## src/rtl/pin_ctrl_pkg.sv

```systemverilog
// Shared state encoding and helpers for the PIN attempt controller.
package pin_ctrl_pkg;

  typedef enum logic [2:0] {
    READY    = 3'd0,
    CHECK    = 3'd1,
    GRANTED  = 3'd2,
    COOLDOWN = 3'd3,
    FAULT    = 3'd4
  } state_t;

  // FAIL_W helper: bits needed to hold 0..max_fails.
  function automatic int fail_w(input int max_fails);
    return $clog2(max_fails + 1);
  endfunction

  function automatic logic is_onehot4(input logic [3:0] d);
    return (d != 4'd0) && ((d & (d - 4'd1)) == 4'd0);
  endfunction

endpackage

```

## src/rtl/pin_ctrl_timer.sv

```systemverilog
// Loadable down-counter shared by the response timeout and the cooldown lockout.
module pin_ctrl_timer #(
  parameter int W = 10
) (
  input  logic         clk,
  input  logic         reset,
  input  logic         load,
  input  logic [W-1:0] value,
  output logic         expired
);

  logic [W-1:0] cnt;

  always_ff @(posedge clk or posedge reset) begin
    if (reset) begin
      cnt <= '0;
    end else if (load) begin
      cnt <= value;
    end else if (cnt != '0) begin
      cnt <= cnt - W'(1);
    end
  end

  // High during the last loaded cycle, so a load of N spans exactly N cycles.
  assign expired = (cnt == W'(1));

endmodule

```

## src/rtl/pin_attempt_ctrl.sv

```systemverilog
// Session controller in front of the DebitPin checker: forwards digits, tracks failures, locks out.
// Build option: define PIN_BUG_RECOVER_EN to treat pin_bug as a failed attempt instead of sticky FAULT.
module pin_attempt_ctrl
  import pin_ctrl_pkg::*;
#(
  parameter int NUM_DIGITS      = 4,
  parameter int MAX_FAILS       = 3,
  parameter int COOLDOWN_CYCLES = 1000,
  parameter int RESP_TIMEOUT    = 8
) (
  input  logic                          clk,
  input  logic                          reset,
  input  logic [3:0]                    user_digits,
  input  logic                          user_submit,
  input  logic                          user_done,
  input  logic                          pin_correct,
  input  logic                          pin_incorrect,
  input  logic                          pin_bug,
  output logic [3:0]                    pin_digits,
  output logic                          pin_submit,
  output logic                          chk_reset,
  output logic                          access,
  output logic                          locked,
  output logic                          fault,
  output logic                          bad_digit,
  output logic [fail_w(MAX_FAILS)-1:0]  fails_left
);

  localparam int FAIL_W = fail_w(MAX_FAILS);
  localparam int CNT_W  = $clog2(NUM_DIGITS + 1);
  localparam int TMR_W  = $clog2(((COOLDOWN_CYCLES > RESP_TIMEOUT) ? COOLDOWN_CYCLES
                                                                  : RESP_TIMEOUT) + 1);

  localparam logic [2:0] ST_READY    = READY;
  localparam logic [2:0] ST_CHECK    = CHECK;
  localparam logic [2:0] ST_GRANTED  = GRANTED;
  localparam logic [2:0] ST_COOLDOWN = COOLDOWN;
  localparam logic [2:0] ST_FAULT    = FAULT;

  logic [2:0]        state, state_nxt;
  logic [CNT_W-1:0]  digit_cnt, cnt_nxt;
  logic [FAIL_W-1:0] fails_nxt;
  logic [3:0]        dig_nxt;
  logic              sub_nxt, bad_nxt, crst_nxt, fail_evt;
  logic              tmr_load, tmr_expired;
  logic [TMR_W-1:0]  tmr_value;

  pin_ctrl_timer #(.W(TMR_W)) u_timer (
    .clk     (clk),
    .reset   (reset),
    .load    (tmr_load),
    .value   (tmr_value),
    .expired (tmr_expired)
  );

  always_comb begin
    state_nxt = state;
    cnt_nxt   = digit_cnt;
    fails_nxt = fails_left;
    dig_nxt   = pin_digits;
    sub_nxt   = 1'b0;
    bad_nxt   = 1'b0;
    crst_nxt  = 1'b0;
    fail_evt  = 1'b0;
    tmr_load  = 1'b0;
    tmr_value = TMR_W'(RESP_TIMEOUT);

    // A simultaneous correct+incorrect verdict is a checker malfunction, same as pin_bug.
    if (state != ST_FAULT &&
        (pin_bug || (state == ST_CHECK && pin_correct && pin_incorrect))) begin
`ifdef PIN_BUG_RECOVER_EN
      fail_evt = 1'b1;
      crst_nxt = 1'b1;
`else
      state_nxt = ST_FAULT;
`endif
    end else begin
      case (state)
        ST_READY: begin
          if (user_submit) begin
            if (is_onehot4(user_digits)) begin
              dig_nxt = user_digits;
              sub_nxt = 1'b1;
              cnt_nxt = digit_cnt + CNT_W'(1);
              if (cnt_nxt == CNT_W'(NUM_DIGITS)) begin
                state_nxt = ST_CHECK;
                tmr_load  = 1'b1;
                tmr_value = TMR_W'(RESP_TIMEOUT);
              end
            end else begin
              bad_nxt = 1'b1;
            end
          end
        end
        ST_CHECK: begin
          if (pin_correct) begin
            state_nxt = ST_GRANTED;
            fails_nxt = FAIL_W'(MAX_FAILS);
          end else if (pin_incorrect || tmr_expired) begin
            fail_evt = 1'b1;
          end
        end
        ST_GRANTED: begin
          if (user_done) begin
            state_nxt = ST_READY;
            crst_nxt  = 1'b1;
          end
        end
        ST_COOLDOWN: begin
          if (tmr_expired) begin
            state_nxt = ST_READY;
            crst_nxt  = 1'b1;
            fails_nxt = FAIL_W'(MAX_FAILS);
          end
        end
        default: ;
      endcase
    end

    if (fail_evt) begin
      fails_nxt = (fails_left == '0) ? '0 : fails_left - FAIL_W'(1);
      if (fails_nxt == '0) begin
        state_nxt = ST_COOLDOWN;
        tmr_load  = 1'b1;
        tmr_value = TMR_W'(COOLDOWN_CYCLES);
      end else begin
        state_nxt = ST_READY;
        crst_nxt  = 1'b1;
      end
    end

    if (crst_nxt) cnt_nxt = '0;
  end

  // chk_reset comes out of reset high so the checker is cleared alongside this block.
  always_ff @(posedge clk or posedge reset) begin
    if (reset) begin
      state      <= ST_READY;
      digit_cnt  <= '0;
      fails_left <= FAIL_W'(MAX_FAILS);
      pin_digits <= '0;
      pin_submit <= 1'b0;
      bad_digit  <= 1'b0;
      chk_reset  <= 1'b1;
    end else begin
      state      <= state_nxt;
      digit_cnt  <= cnt_nxt;
      fails_left <= fails_nxt;
      pin_digits <= dig_nxt;
      pin_submit <= sub_nxt;
      bad_digit  <= bad_nxt;
      chk_reset  <= crst_nxt;
    end
  end

  assign access = (state == ST_GRANTED);
  assign locked = (state == ST_COOLDOWN);
  assign fault  = (state == ST_FAULT);

endmodule

```

## config.mk

```make
export PLATFORM = asap7
export DESIGN_NAME = pin_attempt_ctrl
export DESIGN_NICKNAME = d
export VERILOG_FILES = /design/src/rtl/pin_ctrl_pkg.sv /design/src/rtl/pin_ctrl_timer.sv /design/src/rtl/pin_attempt_ctrl.sv
export SDC_FILE = /design/constraint.sdc
export NUM_CORES = 1
export LEC_CHECK = 0
export BUFFER_PORTS_ARGS = -buffer_cell BUFx2_ASAP7_75t_R
export CORE_UTILIZATION = 50
export CORNER = WC
export DETAILED_ROUTE_END_ITERATION = 10
export PLACE_DENSITY = 0.75
export SETUP_SLACK_MARGIN = 50.0
export SYNTH_ARGS = -nofsm -noshare
export SYNTH_HDL_FRONTEND = slang
export SYNTH_SLANG_ARGS = --single-unit
```

## constraint.sdc

```tcl
# times in ps, capacitances in fF
create_clock -name clk -period 425 [get_ports clk]
set_input_delay 85 -clock clk [delete_from_list [all_inputs] [get_ports clk]]
set_output_delay 85 -clock clk [all_outputs]
set_load 1 [all_outputs]
```

Word level (Yosys, flattened, before mapping) --
Index checks and enable logic that the tools add are counted.
Storage, ports and cells: register bits 25, output and inout port bits 12
Cells by class: bitwise gates (word level) 2, add/sub/neg operators 4, reductions and logical operators 22, eq/ne operators 17, mux-type cells 50
Operator list (count):
- 10-bit two-way mux | 4
- 3-bit two-way mux | 13
- 1-bit two-way mux | 24
- 2-bit two-way mux | 6
- 4-bit != test (second input constant) | 3
- 3-bit one-hot mux with 4 select lines | 1
- 4-bit AND reduction | 3
- 10-bit by 1-bit equality test with 1-bit output (second input constant) | 1
- 10-bit nonzero test | 1
- 10-bit by 1-bit subtractor with 10-bit output (second input constant) | 1
- 2-bit nonzero test | 4
- 7-bit AND reduction | 1
- 3-bit by 2-bit equality test with 1-bit output (second input constant) | 2
- 3-bit equality test (second input constant) | 2
- 3-bit != test (second input constant) | 2
- 6-bit nonzero test | 1
- 4-bit AND | 1
- 1-bit logical AND | 4
- 2-bit zero test | 2
- 4-bit zero test | 1
- 2-bit != test (second input constant) | 2
- 4-bit by 1-bit != test with 1-bit output (second input constant) | 1
- 4-bit by 2-bit != test with 1-bit output (second input constant) | 1
- 4-bit by 3-bit != test with 1-bit output (second input constant) | 1
- 12 further kinds | 13

Depth between registers and ports, before layout --
depth after elaboration 11, mapped depth 6

Hierarchy --
From an unflattened synthesis, not the netlist that was laid out.
Unflattened totals: cells, all modules 173, area, all modules 24.494 µm²
Modules (own cells, without submodules):
- pin_attempt_ctrl | seq. area each 5.686 µm², cells an instance 104, times used 1, area an instance 13.909 µm²
- pin_ctrl_timer | seq. area each 3.791 µm², cells an instance 69, times used 1, area an instance 10.585 µm²

Least setup slack after synthesis --
No wires, ideal clock.
kind flip-flop to flip-flop, start register state[0], end register u_timer.cnt[3], buffers on the path 1, path slack 14.2 ps, required time 391.6 ps, cell stages (with the launch flop) 7, clock period less this slack 410.8 ps, setup time 33.4 ps, arrival 377.4 ps, path through DFFASRHQNx1 -> INVx2 -> AND5x1 -> OA211x2 -> BUFx6f -> AO31x2 -> OR2x6
Between the ends: word-level cells in the longest chain between the ends 9, elaborated cells between the ends (all ways) 16, those cells by class eq/ne (2); mux (8); reduce/logical (6)
RTL lines:
- start: declaration | RTL line pin_attempt_ctrl.sv:40 | logic [2:0] state, state_nxt;
- start signal: assignment | RTL line pin_attempt_ctrl.sv:146 | state <= state_nxt;
- 3-bit by 1-bit equality test with 1-bit output | RTL line pin_attempt_ctrl.sv:70, pin_attempt_ctrl.sv:78
- 1-bit logical AND (2 in series) | RTL line pin_attempt_ctrl.sv:70 | (pin_bug || (state == ST_CHECK && pin_correct && pin_incorrect))) begin
- 1-bit logical OR | RTL line pin_attempt_ctrl.sv:70
- 1-bit logical AND | RTL line pin_attempt_ctrl.sv:69 | if (state != ST_FAULT &&
- 1-bit two-way mux | RTL line pin_attempt_ctrl.sv:69
- 1-bit two-way mux | RTL line pin_attempt_ctrl.sv:122 | if (fails_nxt == '0) begin
- 1-bit two-way mux | RTL line pin_attempt_ctrl.sv:120 | if (fail_evt) begin
- 10-bit two-way mux / 2-bit nonzero test (equally long branches)
- end signal: assignment | RTL line pin_ctrl_timer.sv:18 | cnt <= value;
- end signal: assignment | RTL line pin_ctrl_timer.sv:20 | cnt <= cnt - W'(1);
- end: declaration | RTL line pin_ctrl_timer.sv:12 | logic [W-1:0] cnt;
Several ways; a longest one is shown, not always the timed one. A chain may end at the register's enable or synchronous reset.

Worst setup path in the final report --
start register state[0], end output access
Between the ends: word-level cells in the longest chain between the ends 1
RTL lines:
- 3-bit by 2-bit equality test with 1-bit output | RTL line pin_attempt_ctrl.sv:156 | assign access = (state == ST_GRANTED);
- end: declaration | RTL line pin_attempt_ctrl.sv:22 | output logic access,
Every way passes these cells.

==> impl_metrics.json <==
{
  "max_cap_viol_count": 0,
  "m2Wirelength_um": 150,
  "post-route-period-util_pct": 95.6,
  "nFillCells": 240,
  "num_rows": 25,
  "detailedRoute.firstIterationViolations": 5,
  "layout_net_count": 272,
  "postSynthAreaPerCell_um2": 0.142,
  "die-area_um2": 78.4,
  "report.final.slew_viol_count": 0,
  "worst_skew_pair.late_latency_ps": 76,
  "grt_usage_pct": 7.67,
  "setup.worst_path.end_class": "output pin",
  "synth.top_cells.by_area": "DFFASRHQNx1 (40%), AND3x1 (4.8%), AO21x1 (4.8%)",
  "crit_chain": "BUFx2 -> AND3x1 -> BUFx2",
  "power-per-cell-area_nw_per_um2": 6690,
  "critical_path.most_common_cell": "BUFx2",
  "slew_headroom_pct": 46.4,
  "synth_area_leader_cell": "DFFASRHQNx1",
  "cts_tree": "done",
  "finalSetupViolations": 0,
  "numClockSinks": 25,
  "grt_pass1_wl_um": 767,
  "drive_gt1_share_pct": 43.5,
  "post-synth-top-area-fraction_pct": 40.3,
  "detail_route.vias_per_cell": 6.27,
  "routed_wire_length_per_instance_um": 1.56,
  "port_buffers": 22,
  "syn-cell-area_um2": 23.5,
  "post-dp-hpwl_um": 367,
  "ff2ff_path_depth": 6,
  "cts_buffers": 3,
  "tightest_slew_ps": 172,
  "synth_sequential_area_ratio_pct": 40.3,
  "synth_top_flop_cell": "DFFASRHQNx1",
  "dr_total_vias": 1943,
  "boundaryPins": 23,
  "totalWireLength_um": 483,
  "clk_root_buffer_cell": "BUFx2",
  "cts-hold-fix-buffers": 0,
  "clock.fmax_mhz": 2460,
  "clock_skew_ps": 9.55,
  "synthCells": 165,
  "crit_fanout": 4,
  "worst-endpoint-required_ps": 340,
  "syn_to_final_growth_pct": 36.4,
  "synth_commonest_cells": "INVx1 (26), DFFASRHQNx1 (25), AND3x1 (13), AO21x1 (13)",
  "setup_repair_after_global_routing_missed_its_margin": "true",
  "diodes": 0,
  "ys_seq_elements": 25,
  "hold_path_class": "input port to async pin",
  "pin_count_of_the_biggest_net_entering_global_routing": 16,
  "run_status": "finished, final reports clean",
  "cts.htree.levels": 1,
  "seqCellArea_um2": 9.48,
  "start_util_pct": 51.2,
  "detailroute.wirelength.m3_um": 263,
  "timing.final.hold_violations": 0,
  "timing.setup.critical_path_class": "register to output pin",
  "gp_congestion": 0.511,
  "drc": 0,
  "setup-tns-final_ps": 0,
  "max-vdd-ir-drop_uv": 1660,
  "worstPathArrival_ps": 321,
  "multi_input_area_um2": 12.9,
  "globalRoute.totalOverflow": 0,
  "antenna_left": 0,
  "synth_warnings": 1,
  "detail_route.first_pass.iterations": 2,
  "final-instance-count-excl-fill": 310,
  "worst_path_max_delay_cell": "DFFASRHQNx1",
  "worst_path_largest_cell_delay_ps": 124,
  "synth.lib_cells_used.distinct": 36,
  "dpl.cell_count": 267,
  "dieHeight_um": 8.86,
  "via_count_of_the_first_global_routing_pass": 1768,
  "max_buffers_root_to_sink": 2,
  "clk_transition_reported_paths_ps": 72,
  "design.core.area_um2": 45.9,
  "final_period_minus_worst_setup_slack_ps": 406,
  "die_width_um": 8.86,
  "power_leakage_nw": 361,
  "worst_setup_path_start_kind": "register",
  "async_reset_ff_share_pct": 100,
  "m4RoutedLength_um": 51,
  "yosysMostFrequentCell": "INVx1"
}
-- path summary, 6_finish.rpt --
| check | start | end | slack [ps] |
|---|---|---|---|
| max | state[0] | access | 19 |
| min | reset | pin_submit | 33 |
| max reg2reg | u_timer.cnt[4] | state[0] | 29 |
| min reg2reg | fails_left[0] | fails_left[0] | 82 |
| max in group asynchronous | reset | u_timer.cnt[7] | 263 |
| min in group clk | user_digits[2] | pin_digits[2] | 35 |
-- metrics by stage --
step | total power, mW | hold slack, ps | util [%] | area (µm²) | setup slack, ps
finish | 0.214 | 33.2 | 69.8 | 32.0 | 18.9
global route | 0.222 | 30.7 | 69.8 | 32.0 | 6.03
CTS | 0.197 | 34.1 | 66.0 | 30.3 | 17.1
detailed placement | 0.157 | 87.2 | 61.3 | 28.1 | 12.0
global placement | 0.155 | 83.3 | 61.3 | 28.1 | 20.3
floorplan | 0.143 | 80.4 | - | 24.7 | 26.2
-- registers in the layout, indices dropped and copies added (netlist names) --
name         cells
u_timer.cnt     10
chk_reset        1
pin_submit       1
bad_digit        1
digit_cnt        3
state            3
pin_digits       4
fails_left       2
-- logic make-up after synthesis --
kind of cell           Yosys count  synth area share, %
flip-flops                      25                 40.3
buffers and inverters           30                 6.45
AO/OA/AOI/OAI                   42                 22.5
AND/OR/NAND/NOR                 60                 25.7
other                            1                0.186
XOR/XNOR                         7                 4.84
-- worst max-delay path, delay by kind of cell, from the launching register on --
family        cells  cell delay [ps]
flops             1              124
buf+inv           2               79
simple gates      1               42
-- layout by cell type, fill, tap and decap left out, drive strengths merged, types with 5 or more instances in the layout --
cell type	synthesis	layout
OR4	9	9
NOR2	8	8
DFFASRHQN	25	25
AND3	16	16
TIEHI	1	25
NAND2	6	6
XNOR2	6	6
OA21	8	8
INV	27	28
AND2	5	5
BUF	3	73
AO21	13	13
-- report_power, final --
| part | internal (mW) | total, mW | leakage (nW) | switching, mW |
|---|---|---|---|---|
| clock network | 0.00680 | 0.0241 | 4.24 | 0.0173 |
| logic | 0.0687 | 0.119 | 302 | 0.0495 |
| registers | 0.0590 | 0.0716 | 54.6 | 0.0126 |
-- cell type report --
cell class	instances	area share (%)
multi-input combinational	109	40.3
sequential	25	29.6
timing repair buffer	70	17.4
tap	50	4.55
inverter	27	3.82
tie	25	3.41
clock buffer	3	0.682
clock inverter	1	0.273
-- repair_timing --
| action | 4_1_cts | 5_1_grt |
|---|---|---|
| resized for setup | 8 | 10 |
| setup buffers | 22 | 17 |
| pin swaps | 10 | 12 |
| endpoints found under the setup margin | 18 | 20 |
-- metal layers --
metal	up-vias	track usage (%)	share of wire, %
M7	-	0	0
M6	0	0	0
M5	0	2.44	3.7
M4	19	1.64	11
M3	130	17.0	54
M2	1054	15.9	31
M1	740	-	-
No activity file was read; power rests on OpenSTA's default activity.
